<file path="config.mk">
export PLATFORM = ihp-sg13g2
export DESIGN_NAME = if_id_stage
export DESIGN_NICKNAME = d
export VERILOG_FILES = /design/src/rtl/if_id_stage.sv
export SDC_FILE = /design/constraint.sdc
export NUM_CORES = 1
export LEC_CHECK = 0
export CAP_MARGIN = 20
export CORE_ASPECT_RATIO = 0.75
export CORE_MARGIN = 22
export CORE_UTILIZATION = 65
export DETAILED_ROUTE_END_ITERATION = 8
export DONT_BUFFER_PORTS = 1
export PLACE_DENSITY_LB_ADDON = 0.3
export SETUP_SLACK_MARGIN = 0.2
export SLEW_MARGIN = 15
export SYNTH_ARGS = -nofsm -noshare
export SYNTH_HDL_FRONTEND = slang
export SYNTH_SLANG_ARGS = --single-unit
</file>
<file path="constraint.sdc">
create_clock -name clk -period 2 [get_ports clk]
set_input_delay 0 -clock clk [delete_from_list [all_inputs] [get_ports clk]]
set_output_delay 0 -clock clk [all_outputs]
set_load 0.02 [all_outputs]
</file>
<file path="src/rtl/if_id_stage.sv">
// Instruction-fetch stage with IF/ID pipeline latch: PC sequencing, branch/jump redirects,
// data-dependence stalls and a sticky halt that only reset can clear.
module if_id_stage #(
   parameter logic [31:0] RESET_PC = 32'h0000_0000
) (
   input  logic        clk,
   input  logic        rst_n,
   input  logic        nop_lock_id,
   input  logic [1:0]  Jump_id,
   input  logic [31:0] jump_target_id,
   input  logic [31:0] jr_target_id,
   input  logic        branch_taken_ex,
   input  logic [31:0] branch_target_ex,
   input  logic        halt,
   input  logic [31:0] imem_data,
   output logic [31:0] imem_addr,
   output logic [31:0] instr_if_id,
   output logic [31:0] pc_plus4_if_id,
   output logic        valid_if_id,
   output logic        bubble_id_ex,
   output logic        halted,
   output logic [31:0] stall_count
);

   typedef enum logic {
      RUN    = 1'b0,
      HALTED = 1'b1
   } state_t;

   localparam logic [1:0] JUMP_NONE = 2'b00;
   localparam logic [1:0] JUMP_JR   = 2'b01;

   state_t      state_q, state_d;
   logic [31:0] pc_q, pc_d;
   logic [31:0] instr_q, instr_d;
   logic [31:0] pc4_q, pc4_d;
   logic        valid_q, valid_d;
   logic [31:0] stall_q, stall_d;
   logic [31:0] pc_plus4;
   logic        bubble;

   assign pc_plus4 = pc_q + 32'd4;

   // NOTE: every variable is given its hold value first so no path through the
   // priority chain leaves it unassigned, which would infer a latch.
   always_comb begin
      state_d = state_q;
      pc_d    = pc_q;
      instr_d = instr_q;
      pc4_d   = pc4_q;
      valid_d = valid_q;
      stall_d = stall_q;
      bubble  = 1'b0;
      if (state_q == RUN) begin
         if (halt) begin
            state_d = HALTED;
         end else if (branch_taken_ex) begin
            pc_d    = {branch_target_ex[31:2], 2'b00};
            instr_d = 32'h0;
            valid_d = 1'b0;
            bubble  = 1'b1;
         end else if (nop_lock_id) begin
            if (stall_q != 32'hFFFF_FFFF) stall_d = stall_q + 32'd1;
            bubble = 1'b1;
         end else if ((Jump_id != JUMP_NONE) && valid_q) begin
            // Link value in pc_plus4_if_id is kept so the jal in ID can still write it back.
            pc_d    = (Jump_id == JUMP_JR) ? {jr_target_id[31:2], 2'b00}
                                           : {jump_target_id[31:2], 2'b00};
            instr_d = 32'h0;
            valid_d = 1'b0;
         end else begin
            pc_d    = pc_plus4;
            instr_d = imem_data;
            pc4_d   = pc_plus4;
            valid_d = 1'b1;
         end
      end
   end

   // NOTE: state registers use non-blocking assignments so all of them update
   // together from values sampled before the edge.
   always_ff @(posedge clk) begin
      if (!rst_n) begin
         state_q <= RUN;
         pc_q    <= RESET_PC;
         instr_q <= 32'h0;
         pc4_q   <= 32'h0;
         valid_q <= 1'b0;
         stall_q <= 32'h0;
      end else begin
         state_q <= state_d;
         pc_q    <= pc_d;
         instr_q <= instr_d;
         pc4_q   <= pc4_d;
         valid_q <= valid_d;
         stall_q <= stall_d;
      end
   end

   assign imem_addr      = pc_q;
   assign instr_if_id    = instr_q;
   assign pc_plus4_if_id = pc4_q;
   assign valid_if_id    = valid_q;
   assign halted         = (state_q == HALTED);
   assign stall_count    = stall_q;
   assign bubble_id_ex   = bubble && rst_n;

endmodule
</file>
==> results.yml, run 1 <==
power_and_ir_drop:
  p_sw_mw: 1.442
  power_mw: 7.603
  power_leakage_nw: 340.6
  seqPwrFrac: 0.479
  pwr_density_cell_mw_per_mm2: 413.4
  switching_share: 0.1896
  ir_worst_vdd_mv: 8.443
  p_int_mw: 6.161
  combPwrFrac: 0.078
  pwr-share-clk: 0.443
setup_path:
  slowest_delay_ns: 0.42
  crit_fanout: 8
  cp_data_arrival_time_ns: 2.03
  crit_chain: "nand4_1, buf_2, nor2_1, buf_1, a21oi_1, a221oi_1, dlygate4sd3_1, nor2_1"
  critical_path_buf_inv_count: 3
  end_kind: "flip-flop"
  crit_top_cell: "nor2_1"
  crit_type: "flip-flop to flip-flop"
  crit_path_top_delay_cell: "dlygate4sd3_1"
  critPathTopFamily: "buffers and inverters"
  required_ns: 2.25
  cp-start-kind: "flip-flop"
final_layout:
  antenna_cells: 0
  fin_nets: 1356
  syn_to_final_growth_pct: 31.48
  design_area_mm2: 0.01839
  drive_above_1_share: 0.06962
sta:
  worst_slack_ns: 0.2150
  setup-tns-final_ns: 0
  period_needed_ns: 1.785
  fmax_mhz: 560.2
  drv_fanout: 1
  final_hold_viol_count: 0
  max_slew_margin: 0.8099
  setup_viol: 0
  finalCritPeriodShare: 0.8925
  max_slew.worst_pin.slew_ns: 0.4767
  worst_clock_skew_ns: 0.01093
  drv_slew: 0
  rsz0062_at_grt: "no"
detailed_routing:
  metal3_length_um: 21040
  vias_per_cell: 7.289
  drc: 0
  drt-metal2-wl_um: 19930
  wire_per_inst_um: 39.22
  wirelength_um: 47890
  dr_wl_metal4_um: 6524
  vias: 8900
  first_iter_violations: 1269
  first_pass_iters: 7
  ant_nets: 0
cts:
  cts-root-buf: "buf_8"
  htreeDepth: 5
  clock_sinks: 126
  clk_path_buf_depth: 3
  clkSlewWorstSetupHoldPaths_ns: 0.03
  cts_made_buffers: 49
  clk_latency_ns: 0.37
  tritoncts: "done"
run_status:
  violations: "max-fanout violations"
  status: "finished, violations left"
yosys:
  ys_seq_area_frac: 0.4413
  synthTopCellsByCount: "dfrbpq_1 (126), o21ai_1 (94), nor2_1 (84)"
  ys_types: 36
  yosysWarnings: 1
  synth_top_area_share: 0.4413
  netlist_area_mm2: 0.01399
  synth-seq-cells: 126
  syn_avg_cell_area_um2: 15.56
  yosysMostFrequentCell: "dfrbpq_1"
  synth_cells: 899
  synth_flop_cell: "dfrbpq_1"
  synth_area_leader_cell: "dfrbpq_1"
  synthTopCellsByArea: "dfrbpq_1 (44%), o21ai_1 (6.1%), nor2_1 (4.4%)"
run:
  maxCapViolations: 0
placement:
  dp_worst_setup_slack_ns: 0.3424
  hpwl_um: 28880
  io_buffers: 0
  placed_cell_area_mm2: 0.01436
  gp_congestion: 0.6138
die:
  num_rows: 33
  n_tap_cell: 0
  ioPinCount: 266
  die_area_mm2: 0.03650
  fp.dieW_um: 213.4
  core_area_mm2: 0.02108
  start_util: 0.6637
  die_y_um: 171.1
global_route:
  grt_max_degree: 34
  grt_pass1_wl_um: 66820
  gr-total-overflow: 0
  grt_pass1_vias: 8112
  grtUsageTotal: 0.1671
  antenna_found_initial: 0
min_path:
  hp-class: "input pin to flip-flop"
[sequential cells by signal, indices dropped and copies added (netlist names)]
| name | count |
|---|---|
| halted | 1 |
| valid_if_id | 1 |
| stall_count | 32 |
| pc_plus4_if_id | 30 |
| imem_addr | 30 |
| instr_if_id | 32 |
[power by group through the flow]
stage | Combinational, mW | Sequential, mW | Clock, mW
2_1_floorplan | 0.302 | 3.62 | 0
3_3_place_gp | 0.320 | 3.65 | 0
3_5_place_dp | 0.327 | 3.66 | 0
4_1_cts | 0.517 | 3.63 | 3.35
5_1_grt | 0.621 | 3.64 | 3.48
6_report | 0.594 | 3.64 | 3.37
[through the flow]
step / hold WS [ns] / cells / util
2_1_floorplan: 0.1139 / 1027 / -
3_3_place_gp: 0.1174 / 1009 / 0.6814
3_5_place_dp: 0.1202 / 1009 / 0.6814
4_1_cts: 0.002048 / 1199 / 0.8610
5_1_grt: 0.02039 / 1221 / 0.8727
6_report: 0.01193 / 1221 / 0.8727
[placed cells by master, fill, tap and decap left out, types with 3 or more instances in the layout]
| cell type | Yosys | final |
|---|---|---|
| dlygate4sd3_1 | 0 | 140 |
| nor4_1 | 16 | 15 |
| tiehi | 1 | 126 |
| nor3_1 | 26 | 25 |
| o21ai_1 | 94 | 94 |
| xnor2_1 | 24 | 24 |
| tielo | 1 | 4 |
| a21oi_1 | 67 | 67 |
| nand2b_1 | 21 | 21 |
| a21o_1 | 7 | 7 |
| nor2b_1 | 5 | 5 |
| nand3b_1 | 8 | 8 |
| buf_8 | 13 | 33 |
| a221oi_1 | 25 | 25 |
| buf_1 | 48 | 88 |
| mux2_1 | 21 | 21 |
| and4_1 | 12 | 12 |
| dfrbpq_1 | 126 | 116 |
| or2_1 | 5 | 4 |
| or3_1 | 7 | 7 |
| buf_2 | 25 | 10 |
| and2_1 | 20 | 20 |
| nor4_2 | 3 | 4 |
| nand3_1 | 31 | 31 |
| a22oi_1 | 38 | 38 |
| dfrbpq_2 | 0 | 10 |
| buf_4 | 10 | 4 |
| nor2_1 | 84 | 83 |
| inv_1 | 39 | 41 |
| and3_1 | 14 | 14 |
| nand4_1 | 35 | 35 |
| or4_1 | 4 | 4 |
| nand2_1 | 54 | 52 |
| buf_16 | 3 | 16 |
| xor2_1 | 9 | 9 |
| nand2_2 | 1 | 3 |
[cell type report]
class                      count  area [um2]
multi-input combinational    633        6457
sequential                   126        6191
timing repair buffer         242        3074
fill                         625        2684
clock buffer                  49        1504
tie                          130       943.5
inverter                      39       212.3
clock inverter                 2       10.89
[tightest hold or removal path, stage by stage]
cell and delay, ns:
nor2b_1 0.05, nand2_1 0.09, nor3_1 0.07, nor3_1 0.09
[metal layers]
layer	vias up	GRT usage	part of all wire
Metal2	4132	0.4024	0.42
Metal1	3799	-	-
Metal3	913	0.2595	0.44
Metal4	56	0.02750	0.14
Metal5	-	0	0.0083
[what timing repair did]
item	CTS	global route
setup buffers	0	11
endpoints found under the setup margin	0	53
hold buffers	139	1
endpoints found under the hold margin	96	8
resized for setup	0	20
[worst paths after layout]
kind | startpoint | to | slack [ns] | cells after the start
max | imem_addr[4]$_SDFFE_PN0P_ | imem_addr[8]$_SDFFE_PN0P_ | 0.22 | 8
min | branch_taken_ex | stall_count[3]$_SDFFE_PN0P_ | 0.01 | 4
max reg2reg | imem_addr[4]$_SDFFE_PN0P_ | imem_addr[8]$_SDFFE_PN0P_ | 0.22 | 8
min reg2reg | stall_count[25]$_SDFFE_PN0P_ | stall_count[25]$_SDFFE_PN0P_ | 0.37 | 2
[logic make-up (layout without fill, tap and decap cells)]
group           after synthesis  in the layout  share of synthesized area
other cells                   2            130                   0.001038
buf+inv                     138            332                    0.09832
mux                          21             21                    0.02724
xor+xnor                     33             33                    0.03424
simple gates                348            348                     0.2317
compound gates              231            231                     0.1662
flops                       126            126                     0.4413
No activity file was read; power rests on OpenSTA's default activity.
==> inputs of run 2 (changes only) <==
Settings changed: RECOVER_POWER set to 25.
==> results.yml, run 2 (synthesized netlist as in run 1, its figures left out) <==
run_status:
  status: "finished, violations left"
  violations: "max-fanout violations"
detailed_routing:
  first_pass_iters: 5
  dr_wl_metal4_um: 6512
  first_iter_violations: 1186
  wire_per_inst_um: 39.26
  drt-metal2-wl_um: 19930
  wirelength_um: 47940
  metal3_length_um: 21140
  vias: 8946
  ant_nets: 0
  drc: 0
  vias_per_cell: 7.327
setup_path:
  critical_path_buf_inv_count: 3
  crit_type: "flip-flop to flip-flop"
  crit_fanout: 8
  crit_path_top_delay_cell: "dlygate4sd3_1"
  required_ns: 2.25
  crit_chain: "nand4_1, buf_2, nor2_1, buf_1, a21oi_1, a221oi_1, dlygate4sd3_1, nor2_1"
  cp_data_arrival_time_ns: 2.08
  cp-start-kind: "flip-flop"
  end_kind: "flip-flop"
  critPathTopFamily: "buffers and inverters"
  crit_top_cell: "nor2_1"
  slowest_delay_ns: 0.42
  rrSetupSlack_ns: 0.17
final_layout:
  layout_commonest_cell: "dlygate4sd3_1"
  antenna_cells: 0
  drive_above_1_share: 0.06306
  final_cell_mix: "dlygate4sd3_1 (140), tiehi (126), dfrbpq_1 (124)"
  syn_to_final_growth_pct: 31.38
  fin_nets: 1356
  design_area_mm2: 0.01838
global_route:
  grt_max_degree: 34
  antenna_found_initial: 0
  grt_pass1_vias: 8112
  grtUsageTotal: 0.1671
  grt_pass1_wl_um: 66820
  gr-total-overflow: 0
die:
  core_area_mm2: 0.02108
  num_rows: 33
  fp.dieW_um: 213.4
  n_tap_cell: 0
  die_area_mm2: 0.03650
  start_util: 0.6637
  ioPinCount: 266
  die_y_um: 171.1
run:
  maxCapViolations: 0
power_and_ir_drop:
  pwr_density_cell_mw_per_mm2: 413.8
  power_leakage_nw: 340.0
  ir_worst_vdd_mv: 8.456
sta:
  max_slew.worst_pin.slew_ns: 0.4729
  drv_fanout: 1
  setup_viol: 0
  drv_slew: 0
  period_needed_ns: 1.832
  max_slew_margin: 0.8114
  fmax_mhz: 545.8
  rsz0062_at_grt: "no"
  worst_clock_skew_ns: 0.01073
  final_hold_viol_count: 0
  finalCritPeriodShare: 0.9160
  setup-tns-final_ns: 0
placement:
  hpwl_um: 28880
  placed_cell_area_mm2: 0.01436
  gp_congestion: 0.6138
  io_buffers: 0
cts:
  clk_latency_ns: 0.37
  clk_path_buf_depth: 3
  tritoncts: "done"
  clock_sinks: 126
  clkSlewWorstSetupHoldPaths_ns: 0.02
  cts-root-buf: "buf_8"
  htreeDepth: 5
  cts_made_buffers: 49
min_path:
  hp-class: "input pin to flip-flop"
-- run 2: final cells by class --
type                    instances  area, um2
clock buffers                  49       1504
clock inverters                 2      10.89
fillers                       632       2698
inverters                      39      212.3
multi-input cells             633       6457
flip-flops and latches        126       6176
tie cells                     130      943.5
repair buffers                242       3074
-- run 2: final timing paths --
| check | from | endpoint | depth (start not counted) |
|---|---|---|---|
| max | imem_addr[5]$_SDFFE_PN0P_ | imem_addr[8]$_SDFFE_PN0P_ | 8 |
| min | branch_taken_ex | stall_count[3]$_SDFFE_PN0P_ | 4 |
| max reg2reg | imem_addr[5]$_SDFFE_PN0P_ | imem_addr[8]$_SDFFE_PN0P_ | 8 |
| min reg2reg | pc_plus4_if_id[8]$_SDFFE_PN0P_ | pc_plus4_if_id[8]$_SDFFE_PN0P_ | 2 |
-- run 2: repair_timing --
action                                  CTS  global route
gates resized for setup                   0            20
endpoints found under the setup margin    0            53
endpoints found under the hold margin    96             8
hold buffers                            139             1
setup buffers                             0            11
-- run 2: worst register-to-register path, stage by stage, from the launching register on --
cell           delay [ns]
dfrbpq_1             0.30
nand4_1              0.21
buf_2                0.19
nor2_1               0.12
buf_1                0.15
a21oi_1              0.10
a221oi_1             0.19
dlygate4sd3_1        0.42
nor2_1               0.04
-- run 2: stage by stage --
stage	std cells	hold WS, ns	util	total power, mW	worst slack, ns
finish	1221	0.01614	0.8720	7.605	0.1679
global route	1221	0.02042	0.8720	7.747	0.1043
CTS	1199	0.002048	0.8610	7.494	0.2044
detailed placement	1009	0.1202	0.6814	3.984	0.3424
global placement	1009	0.1174	0.6814	3.975	0.3931
floorplan	1027	0.1139	-	3.923	0.5909
-- run 2: where the power goes --
group | switching (mW) | internal [mW]
combinational | 0.324 | 0.271
clock | 1.00 | 2.37
sequential | 0.118 | 3.52
-- run 2: routing by layer --
metal | up-vias | part of all wire | track usage
Metal1 | 3804 | - | -
Metal2 | 4189 | 0.42 | 0.4024
Metal3 | 894 | 0.44 | 0.2595
Metal4 | 59 | 0.14 | 0.02750
Metal5 | - | 0.0076 | 0
==> inputs of run 3 (changes only) <==
Settings changed: CORE_MARGIN 22 to 25.
==> results.yml, run 3 (synthesized netlist as in run 1, its figures left out) <==
global_route:
  grt_busiest_layer: "Metal2"
  use_metal2: 0.3628
  gr-total-overflow: 0
  antenna_found_initial: 0
  grtUsageTotal: 0.1542
  metal4_usage: 0.01078
  grt_max_degree: 44
  metal3_usage: 0.2560
  grt_pass1_vias: 8124
  grt_pass1_wl_um: 66330
final_layout:
  design_area_mm2: 0.01846
  layout_commonest_cell: "dlygate4sd3_1"
  fin_nets: 1364
  fin_cells: 1229
  syn_to_final_growth_pct: 31.97
  final_cell_mix: "dlygate4sd3_1 (141), tiehi (126), dfrbpq_1 (121)"
  utilization: 0.8784
  antenna_cells: 0
  drive_above_1_share: 0.06347
  fillers: 647
cts:
  clock_sinks: 126
  clk_path_buf_depth: 3
  cts_made_buffers: 49
  cts-root-buf: "buf_8"
  clkSlewWorstSetupHoldPaths_ns: 0.03
  tritoncts: "done"
  htreeDepth: 5
  clk_latency_ns: 0.37
placement:
  placed_cell_area_mm2: 0.01441
  hpwl_um: 29870
  place_inst: 1013
  dp_worst_setup_slack_ns: 0.3344
  io_buffers: 0
  gp_congestion: 0.6310
power_and_ir_drop:
  pwr_density_cell_mw_per_mm2: 412.5
  combPwrFrac: 0.080
  switching_share: 0.1903
  pwr-share-clk: 0.443
  seqPwrFrac: 0.477
  ir_worst_vdd_mv: 6.455
  p_int_mw: 6.166
  power_leakage_nw: 330.9
  p_sw_mw: 1.449
die:
  die_y_um: 177.1
  fp.dieW_um: 219.4
  ioPinCount: 266
  core_area_mm2: 0.02102
  die_area_mm2: 0.03884
  num_rows: 33
  start_util: 0.6656
  n_tap_cell: 0
setup_path:
  slowest_delay_ns: 0.40
  required_ns: 2.22
  critical_path_buf_inv_count: 3
  crit_type: "flip-flop to flip-flop"
  cp_data_arrival_time_ns: 2.04
  crit_chain: "buf_1, nor2b_2, buf_1, a22oi_1, dlygate4sd3_1, o21ai_1, a221oi_1"
  crit_fanout: 8
  end_kind: "flip-flop"
  cp-start-kind: "flip-flop"
  critPathTopFamily: "buffers and inverters"
  crit_top_cell: "buf_1"
  crit_path_top_delay_cell: "dlygate4sd3_1"
sta:
  drv_slew: 0
  fmax_mhz: 548.6
  setup_viol: 0
  setup-tns-final_ns: 0
  finalCritPeriodShare: 0.9114
  final_hold_viol_count: 0
  worst_clock_skew_ns: 0.007106
  period_needed_ns: 1.823
  rsz0062_at_grt: "yes"
  worst_slack_ns: 0.1773
  drv_fanout: 1
  max_slew.worst_pin.slew_ns: 0.4575
  max_slew_margin: 0.8175
run_status:
  status: "finished, violations left"
  violations: "max-fanout violations"
detailed_routing:
  ant_nets: 0
  wirelength_um: 49140
  wire_per_inst_um: 39.99
  drc: 0
  first_iter_violations: 1132
  vias_per_cell: 7.105
  first_pass_iters: 4
  vias: 8732
min_path:
  hp-class: "input pin to flip-flop"
run:
  maxCapViolations: 0
## run 3: changes by cell type in the layout (fill, tap and decap cells not counted), moves of 3 or more
cell      before  now
nor2_2         2    5
nor2_1        83   80
buf_2         10    6
dfrbpq_2       2    5
buf_1         88   98
dfrbpq_1     124  121
## run 3: worst min-delay path: cells and delay by family
kind | cells | cell delay [ns]
AND/OR/NAND/NOR | 4 | 0.31
## run 3: layout make-up
class                           instances  area [um2]  area share
Clock buffer                           49        1504     0.08147
Clock inverter                          2       10.89   0.0005897
Inverter                               39       212.3     0.01150
Multi-Input combinational cell        633        6459      0.3499
Sequential cell                       126        6182      0.3348
Tie cell                              130       943.5     0.05111
Timing Repair Buffer                  250        3150      0.1706
## run 3: final timing paths
check | from | endpoint | slack [ns] | depth (start not counted)
setup / recovery | valid_if_id$_SDFFE_PN0P_ | imem_addr[19]$_SDFFE_PN0P_ | 0.18 | 7
hold / removal | branch_taken_ex | stall_count[3]$_SDFFE_PN0P_ | 0.02 | 4
setup reg to reg | valid_if_id$_SDFFE_PN0P_ | imem_addr[19]$_SDFFE_PN0P_ | 0.18 | 7
hold reg to reg | instr_if_id[18]$_SDFFE_PN0P_ | instr_if_id[18]$_SDFFE_PN0P_ | 0.38 | 2
## run 3: through the flow
stage,total power [mW],hold slack (ns)
final,7.615,0.02399
after global routing,7.772,0.01403
after CTS,7.486,0.004307
after detailed placement,3.992,0.1191
after global placement,3.983,0.1189
after floorplan,3.923,0.1139
## run 3: what timing repair did
item                                    4_1_cts  5_1_grt
endpoints found under the hold margin        95        1
setup buffers                                 0       13
endpoints found under the setup margin        0       34
hold buffers                                140        1
resized for setup                             0       22
## run 3: power by group through the flow
stage	clock network (mW)	logic [mW]	registers, mW
final	3.37	0.611	3.63
after global routing	3.49	0.645	3.64
after CTS	3.33	0.536	3.62
after detailed placement	0	0.344	3.65
after global placement	0	0.337	3.65
after floorplan	0	0.302	3.62
## run 3: layer usage
metal / wire length [um] / part of all wire
Metal2: 21530 / 0.44
Metal3: 22480 / 0.46
Metal4: 4929 / 0.10
Metal5: 198 / 0.0040
